## config.mk

```make
export PLATFORM = ihp-sg13g2
export DESIGN_NAME = reorder_buffer_flat
export DESIGN_NICKNAME = d
export VERILOG_FILES = /design/src/rtl/reorder_buffer_pkg.sv /design/src/rtl/reorder_buffer_if.sv /design/src/rtl/reorder_buffer_entry_array.sv /design/src/rtl/reorder_buffer.sv /design/src/flat_wrapper.sv
export SDC_FILE = /design/constraint.sdc
export NUM_CORES = 2
export LEC_CHECK = 0
export CAP_MARGIN = 30
export CORE_MARGIN = 25
export CORE_UTILIZATION = 40
export DETAILED_ROUTE_END_ITERATION = 10
export DONT_BUFFER_PORTS = 1
export PLACE_DENSITY_LB_ADDON = 0.1
export SLEW_MARGIN = 20
export SYNTH_ARGS = -nofsm -noshare
export SYNTH_HDL_FRONTEND = slang
export SYNTH_SLANG_ARGS = --single-unit
```

## constraint.sdc

```tcl
create_clock -name clk -period 5.3 [get_ports clk]
set_input_delay 0.265 -clock clk [delete_from_list [all_inputs] [get_ports clk]]
set_output_delay 0.265 -clock clk [all_outputs]
set_load 0.005 [all_outputs]
```

## src/rtl/reorder_buffer_pkg.sv

```systemverilog
// Shared types and constants for the reorder buffer and its dispatch/retire neighbours.
package reorder_buffer_pkg;

  localparam int unsigned ROB_DEPTH = 16;
  localparam int unsigned ROB_PTR_W = 4;

  localparam logic [1:0] FU_ALU0 = 2'b00;
  localparam logic [1:0] FU_ALU1 = 2'b01;
  localparam logic [1:0] FU_MEM  = 2'b10;

  typedef struct packed {
    logic RegWrite;
    logic MemWrite;
    logic MemRead;
    logic Branch;
  } controlStruct;

  typedef struct packed {
    logic                 valid1;
    logic [ROB_PTR_W-1:0] robNum1;
    logic [31:0]          pc1;
    logic [5:0]           destReg1;
    logic [5:0]           destRegOld1;
    controlStruct         control1;
    logic                 valid2;
    logic [ROB_PTR_W-1:0] robNum2;
    logic [31:0]          pc2;
    logic [5:0]           destReg2;
    logic [5:0]           destRegOld2;
    controlStruct         control2;
  } robDispatchStruct;

  typedef struct packed {
    logic [31:0]  pc;
    logic [5:0]   destReg;
    logic [5:0]   destRegOld;
    controlStruct control;
  } robEntryStruct;

  typedef struct packed {
    logic         valid;
    logic [31:0]  pc;
    logic [5:0]   destReg;
    logic [5:0]   destRegOld;
    controlStruct control;
  } robRetireStruct;

endpackage

```

## src/rtl/reorder_buffer_if.sv

```systemverilog
// Dispatch, completion and retire bundle between the core and the reorder buffer.
interface reorder_buffer_if
  import reorder_buffer_pkg::*;
#(
  parameter int unsigned NUM_CMPL = 3,
  parameter int unsigned PTR_W    = ROB_PTR_W
) ();

  robDispatchStruct                   robDispatch;
  logic [NUM_CMPL-1:0]                cmpl_valid;
  logic [NUM_CMPL-1:0][PTR_W-1:0]     cmpl_robNum;
  robRetireStruct [1:0]               retire;
  logic [1:0]                         free_valid;
  logic                               rob_full;
  logic                               rob_empty;
  logic                               rob_err;

  modport master (
    output robDispatch, cmpl_valid, cmpl_robNum,
    input  retire, free_valid, rob_full, rob_empty, rob_err
  );

  modport slave (
    input  robDispatch, cmpl_valid, cmpl_robNum,
    output retire, free_valid, rob_full, rob_empty, rob_err
  );

endinterface

```

## src/rtl/reorder_buffer_entry_array.sv

```systemverilog
// ROB entry storage: payload registers plus per-entry valid/done tracking.
module reorder_buffer_entry_array
  import reorder_buffer_pkg::*;
#(
  parameter int unsigned DEPTH    = ROB_DEPTH,
  parameter int unsigned PTR_W    = ROB_PTR_W,
  parameter int unsigned NUM_CMPL = 3
) (
  input  logic                           clk,
  input  logic                           reset,
  input  logic [1:0]                     wr_en,
  input  logic [1:0][PTR_W-1:0]          wr_idx,
  input  robEntryStruct [1:0]            wr_data,
  input  logic [NUM_CMPL-1:0]            cmpl_valid,
  input  logic [NUM_CMPL-1:0][PTR_W-1:0] cmpl_idx,
  input  logic [1:0]                     clr_en,
  input  logic [1:0][PTR_W-1:0]          clr_idx,
  input  logic [1:0][PTR_W-1:0]          rd_idx,
  output logic [DEPTH-1:0]               valid,
  output logic [DEPTH-1:0]               done,
  output robEntryStruct [1:0]            rd_data
);

  logic [DEPTH-1:0] valid_q, valid_d;
  logic [DEPTH-1:0] done_q, done_d;
  robEntryStruct    entry_q [DEPTH];

  // Later updates override earlier ones: completion, then retire clear, then dispatch write.
  always_comb begin
    valid_d = valid_q;
    done_d  = done_q;
    for (int i = 0; i < int'(NUM_CMPL); i++) begin
      if (cmpl_valid[i] && valid_q[cmpl_idx[i]]) done_d[cmpl_idx[i]] = 1'b1;
    end
    for (int i = 0; i < 2; i++) begin
      if (clr_en[i]) begin
        valid_d[clr_idx[i]] = 1'b0;
        done_d[clr_idx[i]]  = 1'b0;
      end
    end
    for (int i = 0; i < 2; i++) begin
      if (wr_en[i]) begin
        valid_d[wr_idx[i]] = 1'b1;
        done_d[wr_idx[i]]  = 1'b0;
      end
    end
  end

  always_ff @(posedge clk) begin
    if (reset) begin
      valid_q <= '0;
      done_q  <= '0;
    end else begin
      valid_q <= valid_d;
      done_q  <= done_d;
    end
  end

  always_ff @(posedge clk) begin
    if (!reset) begin
      for (int i = 0; i < 2; i++) begin
        if (wr_en[i]) entry_q[wr_idx[i]] <= wr_data[i];
      end
    end
  end

  always_comb begin
    valid = valid_q;
    done  = done_q;
    for (int i = 0; i < 2; i++) rd_data[i] = entry_q[rd_idx[i]];
  end

endmodule

```

## src/rtl/reorder_buffer.sv

```systemverilog
// 2-wide in-order retirement buffer: head/tail pointers, retire selection and status flags.
module reorder_buffer
  import reorder_buffer_pkg::*;
#(
  parameter int unsigned DEPTH    = ROB_DEPTH,
  parameter int unsigned PTR_W    = ROB_PTR_W,
  parameter int unsigned NUM_CMPL = 3
) (
  input logic              clk,
  input logic              reset,
  reorder_buffer_if.slave  bus
);

  localparam logic [PTR_W:0] FullThresh = (PTR_W+1)'(DEPTH - 1);

  logic [PTR_W-1:0]    head_q, head_d, tail_q, tail_d;
  logic [PTR_W-1:0]    head1, tail1, slot2_idx;
  logic [PTR_W:0]      count_q, count_d, num_disp, num_ret;
  logic                rob_full_q, rob_empty_q, rob_err_q, err_d;
  logic [1:0]          fire;
  logic [DEPTH-1:0]    valid, done;
  robEntryStruct [1:0] wr_data, head_data;
  robDispatchStruct    disp;

  assign disp = bus.robDispatch;

  always_comb begin
    head1     = head_q + PTR_W'(1);
    tail1     = tail_q + PTR_W'(1);
    slot2_idx = disp.valid1 ? tail1 : tail_q;
    // Retire sees registered done only, so a same-cycle completion retires next cycle.
    fire[0]   = valid[head_q] & done[head_q];
    fire[1]   = fire[0] & valid[head1] & done[head1];
    num_disp  = (PTR_W+1)'(disp.valid1) + (PTR_W+1)'(disp.valid2);
    num_ret   = (PTR_W+1)'(fire[0]) + (PTR_W+1)'(fire[1]);
    head_d    = head_q + num_ret[PTR_W-1:0];
    tail_d    = tail_q + num_disp[PTR_W-1:0];
    count_d   = count_q + num_disp - num_ret;
    err_d     = rob_err_q;
    if (disp.valid1 && (disp.robNum1 != tail_q || valid[tail_q])) err_d = 1'b1;
    if (disp.valid2 && (disp.robNum2 != slot2_idx || valid[slot2_idx])) err_d = 1'b1;
    if ((disp.valid1 || disp.valid2) && rob_full_q) err_d = 1'b1;
    for (int i = 0; i < int'(NUM_CMPL); i++) begin
      if (bus.cmpl_valid[i] && !valid[bus.cmpl_robNum[i]]) err_d = 1'b1;
    end
  end

  always_comb begin
    wr_data[0] = '{pc: disp.pc1, destReg: disp.destReg1, destRegOld: disp.destRegOld1,
                   control: disp.control1};
    wr_data[1] = '{pc: disp.pc2, destReg: disp.destReg2, destRegOld: disp.destRegOld2,
                   control: disp.control2};
  end

  reorder_buffer_entry_array #(
    .DEPTH    (DEPTH),
    .PTR_W    (PTR_W),
    .NUM_CMPL (NUM_CMPL)
  ) u_entries (
    .clk        (clk),
    .reset      (reset),
    .wr_en      ({disp.valid2, disp.valid1}),
    .wr_idx     ({slot2_idx, tail_q}),
    .wr_data    (wr_data),
    .cmpl_valid (bus.cmpl_valid),
    .cmpl_idx   (bus.cmpl_robNum),
    .clr_en     (fire),
    .clr_idx    ({head1, head_q}),
    .rd_idx     ({head1, head_q}),
    .valid      (valid),
    .done       (done),
    .rd_data    (head_data)
  );

  always_comb begin
    for (int i = 0; i < 2; i++) begin
      bus.retire[i] = '0;
      if (fire[i]) begin
        bus.retire[i] = '{valid: 1'b1, pc: head_data[i].pc, destReg: head_data[i].destReg,
                          destRegOld: head_data[i].destRegOld,
                          control: head_data[i].control};
      end
      bus.free_valid[i] = bus.retire[i].valid & bus.retire[i].control.RegWrite &
                          ~bus.retire[i].control.MemWrite;
    end
    bus.rob_full  = rob_full_q;
    bus.rob_empty = rob_empty_q;
    bus.rob_err   = rob_err_q;
  end

  always_ff @(posedge clk) begin
    if (reset) begin
      head_q      <= '0;
      tail_q      <= '0;
      count_q     <= '0;
      rob_full_q  <= 1'b0;
      rob_empty_q <= 1'b1;
      rob_err_q   <= 1'b0;
    end else begin
      head_q      <= head_d;
      tail_q      <= tail_d;
      count_q     <= count_d;
      rob_full_q  <= (count_d >= FullThresh);
      rob_empty_q <= (count_d == '0);
      rob_err_q   <= err_d;
    end
  end

endmodule

```

## src/flat_wrapper.sv

```systemverilog
// flat-port wrapper written by rule: the top's interface ports become plain ports
module reorder_buffer_flat import reorder_buffer_pkg::*;
#(
  parameter int unsigned DEPTH    = ROB_DEPTH,
  parameter int unsigned PTR_W    = ROB_PTR_W,
  parameter int unsigned NUM_CMPL = 3
)
  (clk, reset, bus_robDispatch, bus_cmpl_valid, bus_cmpl_robNum, bus_retire, bus_free_valid, bus_rob_full, bus_rob_empty, bus_rob_err);
  reorder_buffer_if #(.NUM_CMPL(NUM_CMPL), .PTR_W(PTR_W)) bus_i ();
  input logic clk;
  input logic reset;
  input wire logic [$bits(bus_i.robDispatch)-1:0] bus_robDispatch;
  input wire logic [$bits(bus_i.cmpl_valid)-1:0] bus_cmpl_valid;
  input wire logic [$bits(bus_i.cmpl_robNum)-1:0] bus_cmpl_robNum;
  output wire logic [$bits(bus_i.retire)-1:0] bus_retire;
  output wire logic [$bits(bus_i.free_valid)-1:0] bus_free_valid;
  output wire logic [$bits(bus_i.rob_full)-1:0] bus_rob_full;
  output wire logic [$bits(bus_i.rob_empty)-1:0] bus_rob_empty;
  output wire logic [$bits(bus_i.rob_err)-1:0] bus_rob_err;
  assign bus_i.robDispatch = bus_robDispatch;
  assign bus_i.cmpl_valid = bus_cmpl_valid;
  assign bus_i.cmpl_robNum = bus_cmpl_robNum;
  assign bus_retire = bus_i.retire;
  assign bus_free_valid = bus_i.free_valid;
  assign bus_rob_full = bus_i.rob_full;
  assign bus_rob_empty = bus_i.rob_empty;
  assign bus_rob_err = bus_i.rob_err;
  reorder_buffer #(.DEPTH(DEPTH), .PTR_W(PTR_W), .NUM_CMPL(NUM_CMPL)) u_core (.clk(clk), .reset(reset), .bus(bus_i));
endmodule
```

Word-level counts from Yosys, hierarchy flattened
Memories as Yosys holds them, arrays and structs flattened. A register that Yosys moved wholly into a read port is not among the register bits.
Index checks and enable logic that the tools add are counted.
Storage, ports and cells
  register bits: 48
  memory bits (writable): 768
  input bits: 123
  output and inout bits: 103
  word-level logic and storage cells: 141
  memories: 1
Memory list
  u_core.u_entries.entry_q: words 16, bits a word 48, rd ports 2, clocked after memory_dff 1, write ports 2, line reorder_buffer_entry_array.sv:26  | robEntryStruct entry_q [DEPTH];
Operators by class
  $add $sub $neg: 8
  magnitude comparators: 15
  eq/ne operators: 2
  mux-type cells: 59
  bitwise logic cells: 24
  reductions and logical operators: 24
Operator list (number)
  $mux W16: 11
  $mux W49: 2
  $and A16 B16 Y16: 6
  $or A16 B16 Y16: 5
  $not A16 Y16: 4
  $bmux W1 S4: 9
  $lt A4 B5 Y1 const B: 7
  $demux W1 S4: 7
  $ge A4 B1 Y1 const B: 7
  $mux W1: 28
  $logic_and A1 B1 Y1: 16
  $add A4 B1 Y4 const B: 2
  $add A4 B4 Y4: 2
  $mux W4: 2
  $ne A4 B4 Y1: 2
  $and A1 B1 Y1: 7
  $reduce_bool A6 Y1: 1
  $add A5 B5 Y5: 1
  $ge A5 B4 Y1 const B: 1
  $logic_not A5 Y1: 1
  $sub A5 B5 Y5: 1
  $add A1 B1 Y2: 2
  $logic_not A1 Y1: 3
  $logic_or A1 B1 Y1: 3
  $not A1 Y1: 2

Depth between registers and ports, before layout
  depth after elaboration: 18
  gate-level depth with buffers: 16
  mapped depth without buffers: 11

Hierarchy
A second synthesis with hierarchy kept.
Second synthesis, totals
  cells, all modules: 4260
  area, all modules: 99757.2 µm²
Modules (own cells, without submodules)
  reorder_buffer_entry_array: times used 1, cells each 3872, area each 94608.2 µm², sequential area each 39191.0 µm²
  reorder_buffer: times used 1, cells each 388, area each 5149.0 µm², sequential area each 783.8 µm²

Worst setup path before layout
No wires, ideal clock.
  path kind: register to output
  from: register u_core.head_q[1]
  to: output bus_retire[84]
  data arrival time: 1.488 ns
  data required time: 5.035 ns
  path slack: 3.547 ns
  stages on the path, launching flop included: 15
  path buffers: 7
  cells stage by stage: dfrbpq_1 -> buf_16 -> and2_1 -> buf_8 -> buf_16 -> a221oi_1 -> a221oi_1 -> nor3_2 -> buf_8 -> inv_4 -> nand2_1 -> buf_8 -> buf_8 -> buf_2 -> nor3_1
Between the ends
  longest elaborated chain between the ends: 6
  elaborated cells between the ends (all ways): 14
  classes of those cells: 1 x add/sub; 9 x mux; 3 x bitwise; 1 x memory
Ends and longest elaborated chain
  from (decl): line reorder_buffer.sv:16  | logic [PTR_W-1:0] head_q, head_d, tail_q, tail_d;
  from (signal assigned): line reorder_buffer.sv:93  | head_q <= '0;
  from (signal assigned): line reorder_buffer.sv:100  | head_q <= head_d;
  $add A4 B1 Y4 or $bmux W1 S4 (tied branches): line reorder_buffer.sv:28, reorder_buffer.sv:32
  $bmux W1 S4 or $mux W1 (tied branches): line reorder_buffer.sv:33, reorder_buffer.sv:32
  $mux W1 (implied by the code) or $and A1 B1 Y1 (tied branches): line reorder_buffer.sv:33, reorder_buffer.sv:32
  $and A1 B1 Y1 (2 in series): line reorder_buffer.sv:33  | fire[1] = fire[0] & valid[head1] & done[head1];
  $mux W49 (*): line reorder_buffer.sv:78  | if (fire[i]) begin
  to (decl): line flat_wrapper.sv:15  | output wire logic [$bits(bus_i.retire)-1:0] bus_retire;
Mark *: on every way between the ends. The rest lies on a longest branch, timed or not. The select of a mux whose other input is x is not followed.

==> results.json <==
{
  "port_buffers": 0,
  "netlist_area_sq_um": 99680,
  "cp_cell_sequence": "buf_1, xor2_1, nand2_1, nor2_1, buf_1, buf_1, buf_1, buf_1, a21oi_1, dlygate4sd3_1, o21ai_1",
  "wl_metal3_um": 166700,
  "post_drt_wl_per_cell_um": 43.97,
  "min_period_over_period_pct": 72.93,
  "grt_max_degree": 25,
  "leakage_nw": 8863,
  "slew_headroom_pct": 49.14,
  "wl_metal4_um": 16790,
  "syn_to_final_growth_pct": 15.01,
  "arrival_ns": 4.12,
  "cap_violations": 0,
  "core_sq_um": 247000,
  "nWellTaps": 0,
  "fin_setup_tns_ns": 0,
  "grt.overflow.total": 0,
  "grt_use_metal4_pct": 0.5895,
  "dieHeight_um": 549.2,
  "reg2reg_depth": 11,
  "cts_made_buffers": 119,
  "ys_seq_elements": 816,
  "synthTopCellsByCount": "a21oi_1, o21ai_1, dfrbpq_1, nand2_1, buf_1",
  "min_path_cells": 2,
  "drt-metal2-wl_um": 154400,
  "hold_path.startpoint": "bus_robDispatch[44]",
  "dp_hpwl_um": 239800,
  "grt_pass1_vias": 48630,
  "cp.required_ns": 5.55,
  "fin_nets": 7745,
  "yosys.cell_count.top_type": "a21oi_1",
  "worstHoldPathType": "primary input to flop",
  "worst_pin_slew_ns": 1.275,
  "crit_slowest_cell": "nor2_1",
  "cp-startpoint": "u_core.tail_q[0]",
  "syn_inst": 6384,
  "cts_tree": "built",
  "fmax_mhz": 258.7,
  "drc": 0,
  "nFillCells": 14740,
  "final_core_util_pct": 46.42,
  "critPathMaxFanout": 8,
  "ir_drop_v": 0.01150,
  "power.total_w": 0.01950,
  "powerDensity_nw_per_um2": 170.1,
  "crit_type": "flop to flop",
  "grt_pass1_wl_um": 454100,
  "avgSynthCellArea_sq_um": 15.61,
  "synth_top_area_share_pct": 40.10,
  "ys_top_cells_by_area": "dfrbpq_1, mux4_1, a21oi_1",
  "ys_warn_count": 1,
  "gr-max-usage-layer": "Metal2",
  "drive_above_1_share_pct": 2.543,
  "setup_viol": 0,
  "finalCriticalPeriod_ns": 3.865,
  "fin_skew_ns": 0.01410,
  "clk_path_buf_depth": 3,
  "io_pins": 226,
  "rows": 131,
  "slew_viol_final": 0,
  "grtUsagemetal3_pct": 24.62,
  "clockRootBuffer": "buf_16",
  "drt_wl_total_um": 338800,
  "holdPathEnd": "u_core.u_entries.entry_q[15][44]",
  "dieArea_sq_um": 301600,
  "clock_sinks": 816,
  "finalHoldViolations": 0,
  "path_clk_slew_ns": 0.03,
  "num_vias": 51630,
  "synth_cell_types": 41,
  "end_kind": "flop",
  "use_metal2_pct": 30.20,
  "synth_seq_area_share_pct": 40.10,
  "detail-route-antenna-nets": 0,
  "rrSetupSlack_ns": 1.43,
  "grtUsageTotal_pct": 13.75,
  "cp.buffers_inverters": 6,
  "critPathLaunchType": "flop",
  "firstDrtPassIters": 5,
  "crit_family": "buffers and inverters",
  "antenna_found_initial": 9,
  "fanout_violations": 2,
  "gp_congestion": 0.5148,
  "start_util_pct": 40.36,
  "insertion_delay_ns": 0.39,
  "slowest_delay_ns": 1.01,
  "cts_htree_levels": 4,
  "r2r_end": "u_core.u_entries.entry_q[13][17]",
  "die_width_um": 549.2,
  "vias_per_cell": 6.700,
  "drtIter0Drc": 3955,
  "run_status": "finished with violations",
  "violations": "max-fanout violations",
  "timing.rr.start": "u_core.tail_q[0]",
  "cts.repair.resized": 0,
  "rsz0062_at_grt": "false",
  "cpMostUsedCell": "buf_1",
  "ys.flop_type": "dfrbpq_1",
  "synth_top_area_cell": "dfrbpq_1"
}
[how the worst max path moves through the flow]
stage	endpoint	depth (start not counted)	slack, ns
after floorplan	bus_retire[84]	14	3.55
after global placement	bus_retire[83]	14	1.99
after detailed placement	bus_retire[74]	15	1.93
after CTS	bus_retire[74]	15	1.43
after global routing	bus_retire[76]	15	1.21
final	u_core.u_entries.entry_q[13][17]	11	1.43
[what timing repair did]
item | in CTS | in global routing
setup buffers | 0 | 0
hold endpoints to repair | 722 | 1
setup endpoints to repair | 0 | 0
hold buffers | 229 | 1
[layer usage]
layer | up-vias | share of wire, %
Metal3 | 1865 | 49
Metal1 | 24730 | -
Metal5 | - | 0.25
Metal4 | 82 | 5.0
Metal2 | 24950 | 46
[layout by cell type (no fill, tap or decap), types with 4 or more instances in the layout]
master,netlist,final
nor3_1,34,34
xnor2_1,18,18
o21ai_1,903,903
buf_1,456,854
a21o_1,18,18
buf_2,269,35
inv_1,34,34
mux2_1,279,279
buf_16,5,129
and4_1,9,9
tiehi,1,816
and2_1,386,386
a22oi_1,89,89
mux4_1,270,270
buf_4,71,11
nor2_1,287,287
dfrbpq_1,816,816
a21oi_1,911,911
nand4_1,5,5
dlygate4sd3_1,0,230
or2_1,9,9
nor2b_1,363,363
nor2b_2,4,4
nor4_1,6,6
nand3b_1,4,4
antennanp,0,75
nand3_1,52,52
nand2b_1,168,168
nand2_1,809,809
a221oi_1,51,51
and3_1,9,9
[power breakdown]
| group | internal, W | total, W | switching, W |
|---|---|---|---|
| Sequential | 0.0102 | 0.0110 | 0.000760 |
| Clock | 0.00353 | 0.00560 | 0.00206 |
| Combinational | 0.00145 | 0.00292 | 0.00147 |
| Total | 0.0152 | 0.0195 | 0.00429 |
[logic make-up (layout without fill, tap and decap cells)]
logic type | count (synthesis) | in the layout | synth area share (%)
mux | 549 | 549 | 15.40
simple gates | 2156 | 2156 | 17.80
flops | 816 | 816 | 40.10
compound gates | 1974 | 1974 | 18.48
other cells | 1 | 891 | 0.007281
buf+inv | 867 | 1298 | 7.905
xor+xnor | 21 | 21 | 0.3058
[flip-flops by register name, indices dropped and copies added (netlist names)]
register and flops:
u_core.tail_q 4, u_core.head_q 4, u_core.bus.rob_err 1, u_core.u_entries.valid 16, u_core.bus.rob_full 1, u_core.count_q 5, u_core.u_entries.entry_q 768, u_core.u_entries.done 16
u_core.bus.rob_empty 1
[metrics by stage]
step	cell area (sq um)	hold slack, ns	setup slack, ns	instances
after floorplan	105600	0.2614	3.547	7199
after global placement	103600	0.2707	1.986	7136
after detailed placement	103600	0.2753	1.932	7136
after CTS	113200	0.0003708	1.435	7494
after global routing	114500	0.01163	1.207	7671
final	114600	0.05098	1.435	7705
[final cells by class]
type                            count  area, sq um  area share (%)
Tie cell                          816         5922           5.166
Sequential cell                   816        39970           34.87
Multi-Input combinational cell   4700        51820           45.20
Inverter                           39        235.9          0.2057
Clock buffer                      129         5851           5.104
Timing Repair Buffer             1130        10430           9.099
Antenna cell                       75        408.2          0.3561
Power figures use the tool's default switching activity.
